--- src/rtl/f4_stream_reader_if.sv ---
// f4_stream_reader_if: F4 RAM read port plus F5 valid/ready stream bundle.
interface f4_stream_reader_if;
  logic start, busy, done;
  logic [6:0] f4_raddr;
  logic [15:0] f4_1_rdata, f4_2_rdata, f4_3_rdata, f4_4_rdata, f4_5_rdata, f4_6_rdata, f4_7_rdata, f4_8_rdata;
  logic [15:0] f4_9_rdata, f4_10_rdata, f4_11_rdata, f4_12_rdata, f4_13_rdata, f4_14_rdata, f4_15_rdata, f4_16_rdata;
  logic [15:0] f5_data;
  logic f5_valid, f5_ready, f5_last;
  logic [3:0] f5_ch;
  logic [6:0] f5_pos;
  modport master (
    input start, f5_ready,
    input f4_1_rdata, f4_2_rdata, f4_3_rdata, f4_4_rdata, f4_5_rdata, f4_6_rdata, f4_7_rdata, f4_8_rdata,
    input f4_9_rdata, f4_10_rdata, f4_11_rdata, f4_12_rdata, f4_13_rdata, f4_14_rdata, f4_15_rdata, f4_16_rdata,
    output busy, done, f4_raddr, f5_data, f5_valid, f5_ch, f5_pos, f5_last
  );
  modport slave (
    output start, f5_ready,
    output f4_1_rdata, f4_2_rdata, f4_3_rdata, f4_4_rdata, f4_5_rdata, f4_6_rdata, f4_7_rdata, f4_8_rdata,
    output f4_9_rdata, f4_10_rdata, f4_11_rdata, f4_12_rdata, f4_13_rdata, f4_14_rdata, f4_15_rdata, f4_16_rdata,
    input busy, done, f4_raddr, f5_data, f5_valid, f5_ch, f5_pos, f5_last
  );
endinterface

--- src/rtl/f4_stream_reader.sv ---
// f4_stream_reader: walks the 16-channel F4 bank and serializes it position-major onto the F5 stream.
module f4_stream_reader #(
  parameter int DEPTH  = 25,
  parameter int RD_LAT = 1
) (
  input logic clk,
  input logic rst,
  f4_stream_reader_if.master bus
);
  localparam logic [6:0] LAST_POS  = 7'(DEPTH - 1);
  localparam logic [1:0] LAST_WAIT = 2'(RD_LAT - 1);
  typedef enum logic [2:0] {IDLE, RD, LD, SEND, DONE} state_t;
  state_t state, state_d;
  logic [6:0] addr, addr_d;
  logic [3:0] ch, ch_d;
  logic [1:0] wcnt, wcnt_d;
  logic [15:0][15:0] rdata, buf_q;
  logic hs;
  assign rdata = {bus.f4_16_rdata, bus.f4_15_rdata, bus.f4_14_rdata, bus.f4_13_rdata,
                  bus.f4_12_rdata, bus.f4_11_rdata, bus.f4_10_rdata, bus.f4_9_rdata,
                  bus.f4_8_rdata, bus.f4_7_rdata, bus.f4_6_rdata, bus.f4_5_rdata,
                  bus.f4_4_rdata, bus.f4_3_rdata, bus.f4_2_rdata, bus.f4_1_rdata};
  assign hs = (state == SEND) & bus.f5_ready;
  // addr only moves on entry to RD, so it doubles as the held RAM address
  assign bus.f4_raddr = addr;
  assign bus.f5_pos = addr;
  assign bus.f5_ch = ch;
  always_ff @(posedge clk or posedge rst)
    if (rst) state <= IDLE;
    else state <= state_d;
  always_comb begin
    state_d = state;
    addr_d = addr;
    ch_d = ch;
    wcnt_d = wcnt;
    case (state)
      IDLE: if (bus.start) begin
        state_d = RD;
        addr_d = '0;
        wcnt_d = '0;
      end
      RD: begin
        wcnt_d = wcnt + 2'd1;
        state_d = (wcnt == LAST_WAIT) ? LD : RD;
      end
      LD: begin
        ch_d = '0;
        state_d = SEND;
      end
      SEND: if (hs) begin
        if (ch != 4'd15) ch_d = ch + 4'd1;
        else if (addr != LAST_POS) begin
          addr_d = addr + 7'd1;
          wcnt_d = '0;
          state_d = RD;
        end else state_d = DONE;
      end
      DONE: state_d = IDLE;
      default: state_d = IDLE;
    endcase
  end
  always_ff @(posedge clk or posedge rst)
    if (rst) begin
      addr <= '0;
      ch <= '0;
      wcnt <= '0;
      buf_q <= '0;
      bus.f5_data <= '0;
      bus.f5_valid <= 1'b0;
      bus.f5_last <= 1'b0;
      bus.busy <= 1'b0;
      bus.done <= 1'b0;
    end else begin
      addr <= addr_d;
      ch <= ch_d;
      wcnt <= wcnt_d;
      if (state == LD) buf_q <= rdata;
      // the first beat bypasses the buffer because it is loaded on the same edge
      if (state_d == SEND) bus.f5_data <= (state == LD) ? rdata[0] : buf_q[ch_d];
      bus.f5_valid <= state_d == SEND;
      bus.f5_last <= (state_d == SEND) && (addr_d == LAST_POS) && (ch_d == 4'd15);
      bus.busy <= state_d != IDLE;
      bus.done <= state_d == DONE;
    end
endmodule
--- src/flat_wrapper.sv ---
// flat-port wrapper written by rule: the top's interface ports become plain ports
module f4_stream_reader_flat 
#(
  parameter int DEPTH  = 25,
  parameter int RD_LAT = 1
)
  (clk, rst, bus_start, bus_f5_ready, bus_f4_1_rdata, bus_f4_2_rdata, bus_f4_3_rdata, bus_f4_4_rdata, bus_f4_5_rdata, bus_f4_6_rdata, bus_f4_7_rdata, bus_f4_8_rdata, bus_f4_9_rdata, bus_f4_10_rdata, bus_f4_11_rdata, bus_f4_12_rdata, bus_f4_13_rdata, bus_f4_14_rdata, bus_f4_15_rdata, bus_f4_16_rdata, bus_busy, bus_done, bus_f4_raddr, bus_f5_data, bus_f5_valid, bus_f5_ch, bus_f5_pos, bus_f5_last);
  f4_stream_reader_if bus_i ();
  input logic clk;
  input logic rst;
  input wire logic [$bits(bus_i.start)-1:0] bus_start;
  input wire logic [$bits(bus_i.f5_ready)-1:0] bus_f5_ready;
  input wire logic [$bits(bus_i.f4_1_rdata)-1:0] bus_f4_1_rdata;
  input wire logic [$bits(bus_i.f4_2_rdata)-1:0] bus_f4_2_rdata;
  input wire logic [$bits(bus_i.f4_3_rdata)-1:0] bus_f4_3_rdata;
  input wire logic [$bits(bus_i.f4_4_rdata)-1:0] bus_f4_4_rdata;
  input wire logic [$bits(bus_i.f4_5_rdata)-1:0] bus_f4_5_rdata;
  input wire logic [$bits(bus_i.f4_6_rdata)-1:0] bus_f4_6_rdata;
  input wire logic [$bits(bus_i.f4_7_rdata)-1:0] bus_f4_7_rdata;
  input wire logic [$bits(bus_i.f4_8_rdata)-1:0] bus_f4_8_rdata;
  input wire logic [$bits(bus_i.f4_9_rdata)-1:0] bus_f4_9_rdata;
  input wire logic [$bits(bus_i.f4_10_rdata)-1:0] bus_f4_10_rdata;
  input wire logic [$bits(bus_i.f4_11_rdata)-1:0] bus_f4_11_rdata;
  input wire logic [$bits(bus_i.f4_12_rdata)-1:0] bus_f4_12_rdata;
  input wire logic [$bits(bus_i.f4_13_rdata)-1:0] bus_f4_13_rdata;
  input wire logic [$bits(bus_i.f4_14_rdata)-1:0] bus_f4_14_rdata;
  input wire logic [$bits(bus_i.f4_15_rdata)-1:0] bus_f4_15_rdata;
  input wire logic [$bits(bus_i.f4_16_rdata)-1:0] bus_f4_16_rdata;
  output wire logic [$bits(bus_i.busy)-1:0] bus_busy;
  output wire logic [$bits(bus_i.done)-1:0] bus_done;
  output wire logic [$bits(bus_i.f4_raddr)-1:0] bus_f4_raddr;
  output wire logic [$bits(bus_i.f5_data)-1:0] bus_f5_data;
  output wire logic [$bits(bus_i.f5_valid)-1:0] bus_f5_valid;
  output wire logic [$bits(bus_i.f5_ch)-1:0] bus_f5_ch;
  output wire logic [$bits(bus_i.f5_pos)-1:0] bus_f5_pos;
  output wire logic [$bits(bus_i.f5_last)-1:0] bus_f5_last;
  assign bus_i.start = bus_start;
  assign bus_i.f5_ready = bus_f5_ready;
  assign bus_i.f4_1_rdata = bus_f4_1_rdata;
  assign bus_i.f4_2_rdata = bus_f4_2_rdata;
  assign bus_i.f4_3_rdata = bus_f4_3_rdata;
  assign bus_i.f4_4_rdata = bus_f4_4_rdata;
  assign bus_i.f4_5_rdata = bus_f4_5_rdata;
  assign bus_i.f4_6_rdata = bus_f4_6_rdata;
  assign bus_i.f4_7_rdata = bus_f4_7_rdata;
  assign bus_i.f4_8_rdata = bus_f4_8_rdata;
  assign bus_i.f4_9_rdata = bus_f4_9_rdata;
  assign bus_i.f4_10_rdata = bus_f4_10_rdata;
  assign bus_i.f4_11_rdata = bus_f4_11_rdata;
  assign bus_i.f4_12_rdata = bus_f4_12_rdata;
  assign bus_i.f4_13_rdata = bus_f4_13_rdata;
  assign bus_i.f4_14_rdata = bus_f4_14_rdata;
  assign bus_i.f4_15_rdata = bus_f4_15_rdata;
  assign bus_i.f4_16_rdata = bus_f4_16_rdata;
  assign bus_busy = bus_i.busy;
  assign bus_done = bus_i.done;
  assign bus_f4_raddr = bus_i.f4_raddr;
  assign bus_f5_data = bus_i.f5_data;
  assign bus_f5_valid = bus_i.f5_valid;
  assign bus_f5_ch = bus_i.f5_ch;
  assign bus_f5_pos = bus_i.f5_pos;
  assign bus_f5_last = bus_i.f5_last;
  f4_stream_reader #(.DEPTH(DEPTH), .RD_LAT(RD_LAT)) u_core (.clk(clk), .rst(rst), .bus(bus_i));
endmodule
--- config.mk ---
export PLATFORM = asap7
export DESIGN_NAME = f4_stream_reader_flat
export DESIGN_NICKNAME = d
export VERILOG_FILES = /design/src/rtl/f4_stream_reader_if.sv /design/src/rtl/f4_stream_reader.sv /design/src/flat_wrapper.sv
export SDC_FILE = /design/constraint.sdc
export NUM_CORES = 1
export LEC_CHECK = 0
export BUFFER_PORTS_ARGS = -buffer_cell BUFx2_ASAP7_75t_R
export CORE_MARGIN = 3
export CORE_UTILIZATION = 40
export CORNER = TC
export CTS_BUF_LIST = BUFx4_ASAP7_75t_R BUFx8_ASAP7_75t_R
export DETAILED_ROUTE_END_ITERATION = 10
export PLACE_DENSITY = 0.64
export SYNTH_ARGS = -nofsm -noshare
export SYNTH_HDL_FRONTEND = slang
export SYNTH_SLANG_ARGS = --single-unit
--- constraint.sdc ---
# times in ps, capacitances in fF
create_clock -name clk -period 2210 [get_ports clk]
set_clock_uncertainty 20 [all_clocks]
set_input_delay 442 -clock clk [delete_from_list [all_inputs] [get_ports clk]]
set_output_delay 442 -clock clk [all_outputs]
set_load 1 [all_outputs]
==> results of run 1 <==
metal layers:
metal / vias up / global-route usage, %
M2: 9719 / 20.0
M1: 5950 / -
M4: 333 / 5.13
M7: - / 0
M6: 0 / 0
M5: 2 / 5.92
M3: 1382 / 15.8
cell type report:
cell class                 count  area share, %
clock buffer                  60           3.59
clock inverter                 2         0.0493
inverter                      98           1.69
multi-input combinational   1000           37.9
sequential                   291           41.5
tap                          174           1.91
tie                          291           4.78
timing repair buffer         307           8.60
kinds of logic after synthesis:
group / count (synthesis)
buf+inv: 228
compound gates: 508
flops: 291
other cells: 1
simple gates: 492
path summary, 6_finish.rpt:
| check | startpoint | end | slack [ps] | depth (start not counted) |
|---|---|---|---|---|
| setup / recovery | bus_f5_ready | u_core.bus.f5_data[10]$_DFFE_PP0P_ | 1233 | 10 |
| hold / removal | u_core.buf_q[15]$_DFFE_PP0P_ | u_core.buf_q[15]$_DFFE_PP0P_ | 40 | 1 |
| setup reg to reg | u_core.state[0]$_DFF_PP0_ | u_core.bus.f5_data[13]$_DFFE_PP0P_ | 1485 | 8 |
| hold reg to reg | u_core.buf_q[15]$_DFFE_PP0P_ | u_core.buf_q[15]$_DFFE_PP0P_ | 40 | 1 |
| max in group asynchronous | rst | u_core.bus.f4_raddr[4]$_DFF_PP0_ | 1616 | 3 |
| min in group asynchronous | rst | u_core.buf_q[153]$_DFFE_PP0P_ | 366 | 2 |
power breakdown:
part | leakage, nW | total [mW] | switching (mW) | internal [mW]
clock | 12.9 | 0.139 | 0.0569 | 0.0821
sequential | 54.0 | 0.340 | 0.0634 | 0.277
combinational | 111 | 0.492 | 0.257 | 0.235
total | 178 | 0.971 | 0.377 | 0.594
cell usage after synthesis:
master       instances
BUFx3               10
OR2x2               58
OR3x2                1
AO21x1              55
NOR3x1               1
AND4x1               4
DFFASRHQNx1        291
OA33x2               3
OA222x2              2
OR5x1                2
BUFx6f               7
OA21x2             270
OA22x2               3
INVx4                1
OAI22x1              2
BUFx2              108
TIEHIx1              1
AND2x2              20
NOR2x1              12
OR3x1               50
INVx1               93
NAND2x1            289
AOI21x1             20
OR4x1                6
INVx2                2
AO221x1             10
AO32x1              39
AO22x1               1
BUFx4f               5
OAI21x1             10
AOI211x1            27
AOI221x1             7
INVx3                1
AND3x1              37
AND5x1              11
OA31x2               1
INVx5                1
AND3x2               1
OA211x2             53
AO31x2               5
stage by stage:
step / std cells / instance area (sq um) / setup WS (ps) / hold slack, ps
2_1_floorplan: 1810 / 239 / 943 / 38.5
3_3_place_gp: 2161 / 256 / 1175 / 40.3
3_5_place_dp: 2161 / 256 / 1154 / 40.7
4_1_cts: 2223 / 266 / 1245 / 40.2
5_1_grt: 2223 / 266 / 1218 / 41.7
6_report: 2223 / 266 / 1233 / 40.1
sequential cells by signal, summed over array words and instances, names as in the netlist:
| signal | flops |
|---|---|
| u_core.bus.busy | 1 |
| u_core.bus.f5_data | 16 |
| u_core.bus.f5_last | 1 |
| u_core.state | 2 |
| u_core.bus.f4_raddr | 7 |
| u_core.bus.f5_valid | 1 |
| u_core.buf_q | 256 |
| u_core.bus.done | 1 |
| u_core.bus.f5_ch | 4 |
| u_core.wcnt | 2 |
==> key figures, run 1 <==
Run status
  – Status: complete, but fails checks
  – Violated checks: max-slew violations

CTS
  – Clock transition at the registers of the reported paths: 15 ps
  – Num CTS Buffers: 38
  – Clock Tree Buf Depth: 3
  – CTS sink count: 291
  – CTS tree: done
  – H-tree levels: 2
  – Worst skew pair latency: 86 ps
  – Cts hold-fix bufs: 0
  – Post-CTS setup buffer count: 0
  – Clk root buf: BUFx8
  – Post-CTS sizing: 0

Floorplanning
  – Top Ports: 298
  – Die width: 29.8 um
  – Initial Util: 40.6%
  – Die Area: 886 sq um
  – Core area: 557 sq um
  – Die height: 29.8 um
  – # rows: 87

Final layout
  – Fin nets: 2,287
  – Share of cells above drive strength 1: 38.8%
  – Most common cell after layout, fill and taps aside: BUFx2
  – Multi-input gate area: 101 sq um
  – Storage cell area: 110 sq um
  – Fill count: 2,922
  – P&R area growth vs syn: 17.7%
  – Post-route core utilization: 47.8%
  – N_diodes: 0
  – Commonest cells after routing, fill and taps aside: 297 x BUFx2, 291 x DFFASRHQNx1, 291 x TIEHIx1, 289 x NAND2x1, 270 x OA21x2

Logic synthesis
  – Synth top area cells: DFFASRHQNx1 49%, OA21x2 12%, NAND2x1 11%, BUFx2 3.5%, OA211x2 2.7%
  – Post-synthesis simple-gate area fraction: 19.3%
  – XOR/XNOR share of the synthesized area: 0%
  – Yosys top cell by area: DFFASRHQNx1
  – Synthesized area: 226 sq um
  – Compound-cell area share of the yosys netlist: 25.3%
  – Adder-Cell Fraction of Synth Area: 0%
  – Yosys reg bits: 291
  – Largest family of logic cells by synthesized area: compound AO/OA/AOI/OAI gates
  – Synth cell types: 40
  – Top cell type's share of synthesized area: 48.8%
  – Syn Area/Cell: 0.149 sq um
  – Register area share after synthesis: 48.8%
  – Syn Inst Count: 1,520
  – Ys Warns: 1

Setup path
  – CP top delay family: buffers and inverters
  – Crit path kind: primary input to flop
  – Worst Path Arrival: 1034 ps
  – Critical path, cell by cell: BUFx2 > INVx1 > OR3x1 > AO21x1 > AND2x2 > INVx1 > OA211x2 > OR3x1 > AND5x1 > AO21x1
  – Slowest cell delay on critical path: 157 ps
  – Worst setup EP type: flop
  – Data required, critical path: 2267 ps
  – Worst path bufs/invs: 3
  – CP Launch Type: primary input
  – Crit Path Max Fanout: 44
  – Slowest CP cell: INVx1

Placement
  – Port Buf Inserts: 297
  – Hpwl dp: 5430 um
  – Placer congestion estimate: 0.634

Detailed routing
  – Vias per cell: 7.82
  – M4 wire length: 1090 um
  – Wire length on M3: 2920 um
  – Antenna violation net count after detailed routing: 0
  – Drt pass-1 iters: 4
  – Iter 0 DRT Violations: 550
  – Wl on M2: 2440 um
  – Per-cell routed wire length: 3.24 um
  – Final WL: 7200 um
  – Vias: 17,400
  – DRC errors left: 0

Global route
  – First-pass GRT wire length: 10,100 um
  – Grt total ovfl: 0
  – All-Layer GR Usage: 9.37%
  – Vias in the first global route: 15,000
  – Largest net degree at the start of global routing: 164

Timing
  – Max_slew headroom: -6.80%
  – Worst-margin pin slew: 342 ps
  – Final setup violating endpoints: 0
  – Min Tclk post-route: 977 ps
  – RSZ-0062 raised after global routing: false
  – Sum Neg Setup Slack: 0 ps
  – Fmax: 1020 MHz
  – Slew Viols, Final: 38
  – Final Hold Vio Count: 0
  – Final worst path period share: 44.2%

Worst hold path
  – Worst Hold Class: flop to flop

Power
  – Peak VDD IR: 1300 uV
  – Overall power: 971 uW
  – Power Dens Cells: 3650 nW/um^2
  – Leak: 178 nW

Flow run
  – Maxcap violations: 0
(Power assumes the default switching activity.)
==> inputs of run 2 (changes only) <==
--- a/config.mk
+++ b/config.mk
@@ -5,13 +5,14 @@
 export SDC_FILE = /design/constraint.sdc
 export NUM_CORES = 1
 export LEC_CHECK = 0
+export ABC_AREA = 1
 export BUFFER_PORTS_ARGS = -buffer_cell BUFx2_ASAP7_75t_R
 export CORE_MARGIN = 3
 export CORE_UTILIZATION = 40
 export CORNER = TC
 export CTS_BUF_LIST = BUFx4_ASAP7_75t_R BUFx8_ASAP7_75t_R
 export DETAILED_ROUTE_END_ITERATION = 10
-export PLACE_DENSITY = 0.64
+export PLACE_DENSITY = 0.66
 export SYNTH_ARGS = -nofsm -noshare
 export SYNTH_HDL_FRONTEND = slang
 export SYNTH_SLANG_ARGS = --single-unit
==> constraint.sdc (replaced) <==
# times in ps, capacitances in fF
create_clock -name clk -period 780 [get_ports clk]
set_clock_uncertainty 20 [all_clocks]
set_input_delay 156 -clock clk [delete_from_list [all_inputs] [get_ports clk]]
set_output_delay 156 -clock clk [all_outputs]
set_load 1 [all_outputs]
==> key figures, run 2 <==
Timing
  – Final Hold Vio Count: 0 (unchanged)
  – Final worst path period share: 92.7%
  – Max_slew headroom: -96.4% (was -6.80%)
  – Slew Viols, Final: 201 (was 38)
  – Fmax: 1380 MHz
  – RSZ-0062 raised after global routing: false (unchanged)
  – Sum Neg Setup Slack: 0 ps (unchanged)
  – Final worst slack: 56.8 ps (was 1233 ps)
  – Worst-margin pin slew: 628 ps (was 342 ps)
  – Min Tclk post-route: 723 ps
  – Final setup violating endpoints: 0 (unchanged)

Logic synthesis
  – Yosys top cell by area: DFFASRHQNx1 (unchanged)
  – Yosys reg bits: 291 (unchanged)
  – Top cell type's share of synthesized area: 46.5% (was 48.8%)
  – Synth cell types: 30 (was 40)
  – Syn Inst Count: 1,685 (was 1,520)
  – Syn Area/Cell: 0.141 sq um (was 0.149 sq um)
  – Register area share after synthesis: 46.5% (was 48.8%)
  – Top-count cell post-synth: NOR2x1 (was DFFASRHQNx1)
  – Asr flop ratio synth: 100% (unchanged)
  – Synth top cells by count: 359 x NOR2x1, 323 x AO21x1, 291 x DFFASRHQNx1, 134 x NAND2x1, 129 x AOI21x1 (was 291 x DFFASRHQNx1, 289 x NAND2x1, 270 x OA21x2, 108 x BUFx2, 93 x INVx1)
  – Synthesized area: 237 sq um (was 226 sq um)
  – Ys Warns: 1 (unchanged)
  – Synth Flop Type: DFFASRHQNx1 (unchanged)
  – Synth top area cells: DFFASRHQNx1 46%, NOR2x1 13%, AO21x1 12%, AOI21x1 6.3%, NAND2x1 4.9% (was DFFASRHQNx1 49%, OA21x2 12%, NAND2x1 11%, BUFx2 3.5%, OA211x2 2.7%)

Setup path
  – Critical path, cell by cell: INVx2 > NOR2x2 > BUFx6f > BUFx10 > AOI21x1 > NAND2x1 > AOI21x1 (was BUFx2 > INVx1 > OR3x1 > AO21x1 > AND2x2 > INVx1 > OA211x2 > OR3x1 > AND5x1 > AO21x1)
  – CP top delay family: buffers and inverters (unchanged)
  – Worst path bufs/invs: 3 (unchanged)
  – Data required, critical path: 824 ps (was 2267 ps)
  – CP Launch Type: flop (was primary input)
  – Slowest cell delay on critical path: 121 ps (was 157 ps)
  – Crit path kind: flop to flop (was primary input to flop)
  – Slowest CP cell: DFFASRHQNx1 (was INVx1)
  – Most common cell on crit path: AOI21x1
  – Worst Path Arrival: 768 ps (was 1034 ps)
  – Crit Path Max Fanout: 196 (was 44)
  – Worst setup EP type: flop (unchanged)

Run status
  – Status: complete, but fails checks (unchanged)
  – Violated checks: max-slew violations (unchanged)

Power
  – Leak: 178 nW (about the same)
  – Power Dens Cells: 10,600 nW/um^2 (was 3650 nW/um^2)
  – Peak VDD IR: 4970 uV (was 1300 uV)
  – Overall power: 2.95 mW (was 971 uW)

CTS
  – Worst skew pair latency: 86 ps (about the same)
  – H-tree levels: 2 (unchanged)
  – Cts hold-fix bufs: 0 (unchanged)
  – Post-CTS setup buffer count: 0 (unchanged)
  – Clk root buf: BUFx8 (unchanged)
  – CTS tree: done (unchanged)
  – Clock Tree Buf Depth: 3 (unchanged)
  – Num CTS Buffers: 38 (unchanged)
  – CTS sink count: 291 (unchanged)
  – Clock transition at the registers of the reported paths: 16 ps (was 15 ps)
  – Post-CTS sizing: 0 (unchanged)

Global route
  – M4 usage: 4.34% (was 5.13%)
  – Largest net degree at the start of global routing: 197 (was 164)
  – Vias in the first global route: 15,600 (was 15,000)
  – Grt total ovfl: 0 (unchanged)
  – All-Layer GR Usage: 8.69% (was 9.37%)
  – GR Util M2: 19.5% (was 20.0%)
  – M3 usage: 14.1% (was 15.8%)
  – First-pass GRT wire length: 9920 um (was 10,100 um)
  – Most used routing layer: M2 (unchanged)

Placement
  – Hpwl dp: 5070 um (was 5430 um)
  – Worst slack, placed: 204 ps (was 1154 ps)
  – Placer congestion estimate: 0.593 (was 0.634)
  – Dpl cells: 2,340 (was 2,161)
  – Port Buf Inserts: 297 (unchanged)

Floorplanning
  – Die Area: 921 sq um (was 886 sq um)
  – Die width: 30.4 um (was 29.8 um)
  – # rows: 89 (was 87)
  – Die height: 30.4 um (was 29.8 um)
  – Core area: 584 sq um (was 557 sq um)
  – Initial Util: 40.6% (about the same)
  – Top Ports: 298 (unchanged)

Detailed routing
  – Final WL: 6850 um (was 7200 um)
  – DRC errors left: 0 (unchanged)
  – Iter 0 DRT Violations: 525 (was 550)
  – Drt pass-1 iters: 4 (unchanged)
  – Per-cell routed wire length: 2.85 um (was 3.24 um)
  – Antenna violation net count after detailed routing: 0 (unchanged)
  – Vias: 17,200 (was 17,400)
  – Vias per cell: 7.18 (was 7.82)

Final layout
  – Storage cell area: 110 sq um (unchanged)
  – Biggest register: u_core.buf_q (unchanged)
  – Max reg flops: 256 (unchanged)
  – Commonest cells after routing, fill and taps aside: 359 x NOR2x1, 323 x AO21x1, 297 x BUFx2, 291 x DFFASRHQNx1, 291 x TIEHIx1 (was 297 x BUFx2, 291 x DFFASRHQNx1, 291 x TIEHIx1, 289 x NAND2x1, 270 x OA21x2)
  – N_diodes: 0 (unchanged)
  – Fill count: 2,978 (was 2,922)
  – Share of cells above drive strength 1: 19.2% (was 38.8%)
  – Most common cell after layout, fill and taps aside: NOR2x1 (was BUFx2)
  – Multi-input gate area: 112 sq um (was 101 sq um)
  – Fin nets: 2,462 (was 2,287)
  – Post-route core utilization: 47.7% (was 47.8%)
  – Fin cells: 2,400 (was 2,223)
  – P&R area growth vs syn: 17.4% (was 17.7%)

Worst hold path
  – Worst Hold Class: flop to flop (unchanged)

Flow run
  – Maxcap violations: 0 (unchanged)
==> run 2: cell types whose count changed in the layout (fill, tap and decap cells not counted), moves of 53 or more <==
cell     before  now
OAI21x1      10   99
OR2x2        58    0
NAND2x1     289  134
AO21x1       54  323
OA21x2      270   13
AOI21x1      20  129
NOR2x1       12  359
OA211x2      53    0
==> run 2: per-stage QoR <==
stage	hold slack, ps	cell area [sq um]
5_1_grt	51.5	278
3_3_place_gp	51.5	269
4_1_cts	50.8	278
6_report	50.3	278
3_5_place_dp	50.8	269
2_1_floorplan	47.4	250
==> run 2: cell type report <==
| cell class | instances | share of cell area, % |
|---|---|---|
| multi-input cells | 1174 | 40.4 |
| clock inverters | 3 | 0.0733 |
| tie cells | 291 | 4.57 |
| flip-flops and latches | 291 | 39.6 |
| inverters | 88 | 1.45 |
| well taps | 178 | 1.86 |
| repair buffers | 318 | 8.73 |
| clock buffers | 57 | 3.29 |
==> run 2: report_power, final <==
part	switching, mW	leakage, nW	internal, mW
registers	0.178	48.9	0.728
clock network	0.160	12.5	0.225
logic	0.981	117	0.679
total	1.32	178	1.63
==> run 2: final timing paths <==
kind / startpoint / to / slack (ps) / depth (start not counted)
max: u_core.state[0]$_DFF_PP0_ / u_core.bus.f5_data[10]$_DFFE_PP0P_ / 57 / 7
min: u_core.bus.f5_data[1]$_DFFE_PP0P_ / u_core.bus.f5_data[1]$_DFFE_PP0P_ / 50 / 2
max reg2reg: u_core.state[0]$_DFF_PP0_ / u_core.bus.f5_data[10]$_DFFE_PP0P_ / 57 / 7
min reg2reg: u_core.bus.f5_data[1]$_DFFE_PP0P_ / u_core.bus.f5_data[1]$_DFFE_PP0P_ / 50 / 2
max in group asynchronous: rst / u_core.buf_q[215]$_DFFE_PP0P_ / 420 / 3
min in group asynchronous: rst / u_core.buf_q[142]$_DFFE_PP0P_ / 60 / 2
==> run 2: per-layer routing <==
metal / share of wire, % / vias up / wire length, um
M7: 0.13 / - / 9
M6: 0 / 2 / 0
M5: 10 / 4 / 685
M4: 14 / 272 / 939
M3: 40 / 1161 / 2720
M2: 36 / 9531 / 2500
M1: - / 6259 / -
==> run 2: worst register-to-register path, stage by stage, from the launching register on <==
cell         delay [ps]
DFFASRHQNx1         121
INVx2                61
NOR2x2               26
BUFx6f               36
BUFx10              146
AOI21x1             259
NAND2x1              19
AOI21x1              15
==> run 2: logic make-up (layout without fill, tap and decap cells) <==
kind of cell	count (synthesis)	count (layout)	share of synthesized area [%]
AND/OR/NAND/NOR	598	598	22.9
AO/OA/AOI/OAI	573	573	24.3
flip-flops	291	291	46.5
buffers and inverters	219	466	6.07
XOR/XNOR	3	3	0.203
other	1	291	0.0184
==> inputs of run 3 (changes only) <==
--- a/config.mk
+++ b/config.mk
@@ -8,11 +8,11 @@
 export ABC_AREA = 1
 export BUFFER_PORTS_ARGS = -buffer_cell BUFx2_ASAP7_75t_R
 export CORE_MARGIN = 3
-export CORE_UTILIZATION = 40
+export CORE_UTILIZATION = 38
 export CORNER = TC
 export CTS_BUF_LIST = BUFx4_ASAP7_75t_R BUFx8_ASAP7_75t_R
 export DETAILED_ROUTE_END_ITERATION = 10
-export PLACE_DENSITY = 0.66
+export PLACE_DENSITY = 0.63
 export SYNTH_ARGS = -nofsm -noshare
 export SYNTH_HDL_FRONTEND = slang
 export SYNTH_SLANG_ARGS = --single-unit
==> key figures, run 3 (synthesis gave the netlist of run 2 again) <==
Run status
  – Status: complete, but fails checks (unchanged)
  – Violated checks: max-slew violations (unchanged)

CTS
  – Cts hold-fix bufs: 0 (unchanged)
  – CTS tree: done (unchanged)
  – Clock Tree Buf Depth: 3 (unchanged)
  – Post-CTS sizing: 0 (unchanged)
  – Post-CTS setup buffer count: 0 (unchanged)
  – Worst skew pair latency: 84 ps (was 86 ps)
  – Clock transition at the registers of the reported paths: 15 ps (was 16 ps)
  – H-tree levels: 2 (unchanged)
  – Clk root buf: BUFx8 (unchanged)
  – CTS sink count: 291 (unchanged)
  – Num CTS Buffers: 39 (was 38)

Floorplanning
  – Die height: 31.0 um (was 30.4 um)
  – # rows: 91 (was 89)
  – Die Area: 960 sq um (was 921 sq um)
  – Top Ports: 298 (unchanged)
  – Die width: 31.0 um (was 30.4 um)
  – Initial Util: 38.7% (was 40.6%)
  – Core area: 613 sq um (was 584 sq um)

Setup path
  – Crit path kind: flop to flop (unchanged)
  – Slowest cell delay on critical path: 126 ps (was 121 ps)
  – Critical path, cell by cell: INVx2 > NOR2x2 > BUFx3 > BUFx6f > NOR2x1 > AO21x1 (was INVx2 > NOR2x2 > BUFx6f > BUFx10 > AOI21x1 > NAND2x1 > AOI21x1)
  – CP top delay family: buffers and inverters (unchanged)
  – Worst setup EP type: flop (unchanged)
  – Crit Path Max Fanout: 133 (was 196)
  – Worst Path Arrival: 710 ps (was 768 ps)
  – Data required, critical path: 836 ps (was 824 ps)
  – Slowest CP cell: DFFASRHQNx1 (unchanged)
  – Worst path bufs/invs: 3 (unchanged)
  – CP Launch Type: flop (unchanged)

Detailed routing
  – Per-cell routed wire length: 2.90 um (was 2.85 um)
  – Vias per cell: 7.13 (was 7.18)
  – Wl on M2: 2560 um (was 2500 um)
  – DRC errors left: 0 (unchanged)
  – Drt pass-1 iters: 6 (was 4)
  – M4 wire length: 927 um (was 939 um)
  – Vias: 17,200 (about the same)
  – Iter 0 DRT Violations: 450 (was 525)
  – Final WL: 7010 um (was 6850 um)
  – Antenna violation net count after detailed routing: 0 (unchanged)
  – Wire length on M3: 2900 um (was 2720 um)

Placement
  – Port Buf Inserts: 297 (unchanged)
  – Placer congestion estimate: 0.604 (was 0.593)
  – Worst slack, placed: 198 ps (was 204 ps)
  – Hpwl dp: 5250 um (was 5070 um)

Final layout
  – Max reg flops: 256 (unchanged)
  – Biggest register: u_core.buf_q (unchanged)
  – N_diodes: 0 (unchanged)
  – Fill count: 3,239 (was 2,978)
  – P&R area growth vs syn: 18.2% (was 17.4%)
  – Fin nets: 2,468 (was 2,462)
  – Most common cell after layout, fill and taps aside: NOR2x1 (unchanged)
  – Commonest cells after routing, fill and taps aside: 359 x NOR2x1, 323 x AO21x1, 297 x BUFx2, 291 x DFFASRHQNx1, 291 x TIEHIx1 (unchanged)
  – Share of cells above drive strength 1: 19.7% (was 19.2%)

Timing
  – RSZ-0062 raised after global routing: false (unchanged)
  – Final worst slack: 126 ps (was 56.8 ps)
  – Min Tclk post-route: 654 ps (was 723 ps)
  – Final setup violating endpoints: 0 (unchanged)
  – Worst-margin pin slew: 478 ps (was 628 ps)
  – Sum Neg Setup Slack: 0 ps (unchanged)
  – Slew Viols, Final: 118 (was 201)
  – Max_slew headroom: -49.3% (was -96.4%)
  – Fmax: 1530 MHz (was 1380 MHz)
  – Final Hold Vio Count: 0 (unchanged)
  – Final worst path period share: 83.8% (was 92.7%)

Global route
  – First-pass GRT wire length: 10,100 um (was 9920 um)
  – Vias in the first global route: 15,600 (about the same)
  – Grt total ovfl: 0 (unchanged)
  – Largest net degree at the start of global routing: 146 (was 197)
  – All-Layer GR Usage: 8.49% (was 8.69%)

Worst hold path
  – Worst Hold Class: flop to flop (unchanged)

Power
  – Peak VDD IR: 4270 uV (was 4970 uV)
  – Power Dens Cells: 10,600 nW/um^2 (about the same)
  – Leak: 181 nW (was 178 nW)

Flow run
  – Maxcap violations: 0 (unchanged)
## run 3: report_power, final
group	total (mW)	internal [mW]	switching, mW
sequential	0.905	0.728	0.177
clock	0.411	0.241	0.169
combinational	1.67	0.675	0.993
total	2.98	1.64	1.34
## run 3: per-layer routing
layer / part of all wire, % / track usage [%]
M3: 41 / 14.4
M2: 37 / 18.7
M6: 0.014 / 0
M5: 8.9 / 4.67
M7: 0 / 0
M4: 13 / 4.50
## run 3: final cells by class
class / count / area, sq um / share of cell area [%]
timing repair buffer: 323 / 25.0 / 8.93
clock inverter: 7 / 0.714 / 0.255
tie: 291 / 12.7 / 4.54
tap: 182 / 5.31 / 1.89
sequential: 291 / 110 / 39.3
clock buffer: 60 / 9.77 / 3.48
multi-input combinational: 1174 / 112 / 40.1
inverter: 88 / 4.04 / 1.44
## run 3: path summary, 6_finish.rpt
path	to	slack [ps]	start	cells past startpoint
worst min register to register	u_core.bus.f5_data[15]$_DFFE_PP0P_	51	u_core.bus.f5_data[15]$_DFFE_PP0P_	2
worst max register to register	u_core.buf_q[92]$_DFFE_PP0P_	126	u_core.state[0]$_DFF_PP0_	6
worst max-delay path	u_core.buf_q[92]$_DFFE_PP0P_	126	u_core.state[0]$_DFF_PP0_	6
max in group asynchronous	u_core.buf_q[114]$_DFFE_PP0P_	478	rst	3
min in group asynchronous	u_core.bus.f4_raddr[3]$_DFF_PP0_	73	rst	2
worst min-delay path	u_core.bus.f5_data[15]$_DFFE_PP0P_	51	u_core.bus.f5_data[15]$_DFFE_PP0P_	2
## run 3: metrics by stage
| stage | std cells | cell area (sq um) | util (%) | power [mW] | hold slack, ps |
|---|---|---|---|---|---|
| after floorplan | 1975 | 250 | - | 2.35 | 47.4 |
| after global placement | 2347 | 269 | 43.9 | 2.56 | 51.4 |
| after CTS | 2415 | 280 | 45.7 | 2.98 | 51.8 |
| after detailed placement | 2348 | 269 | 44.0 | 2.56 | 52.1 |
| after global routing | 2416 | 280 | 45.7 | 3.09 | 53.6 |
| final | 2416 | 280 | 45.7 | 2.98 | 51.2 |
## run 3: tightest hold or removal path, stage by stage (launching register included)
cell and delay, ps:
DFFASRHQNx1 56, AND2x2 22, AOI21x1 7
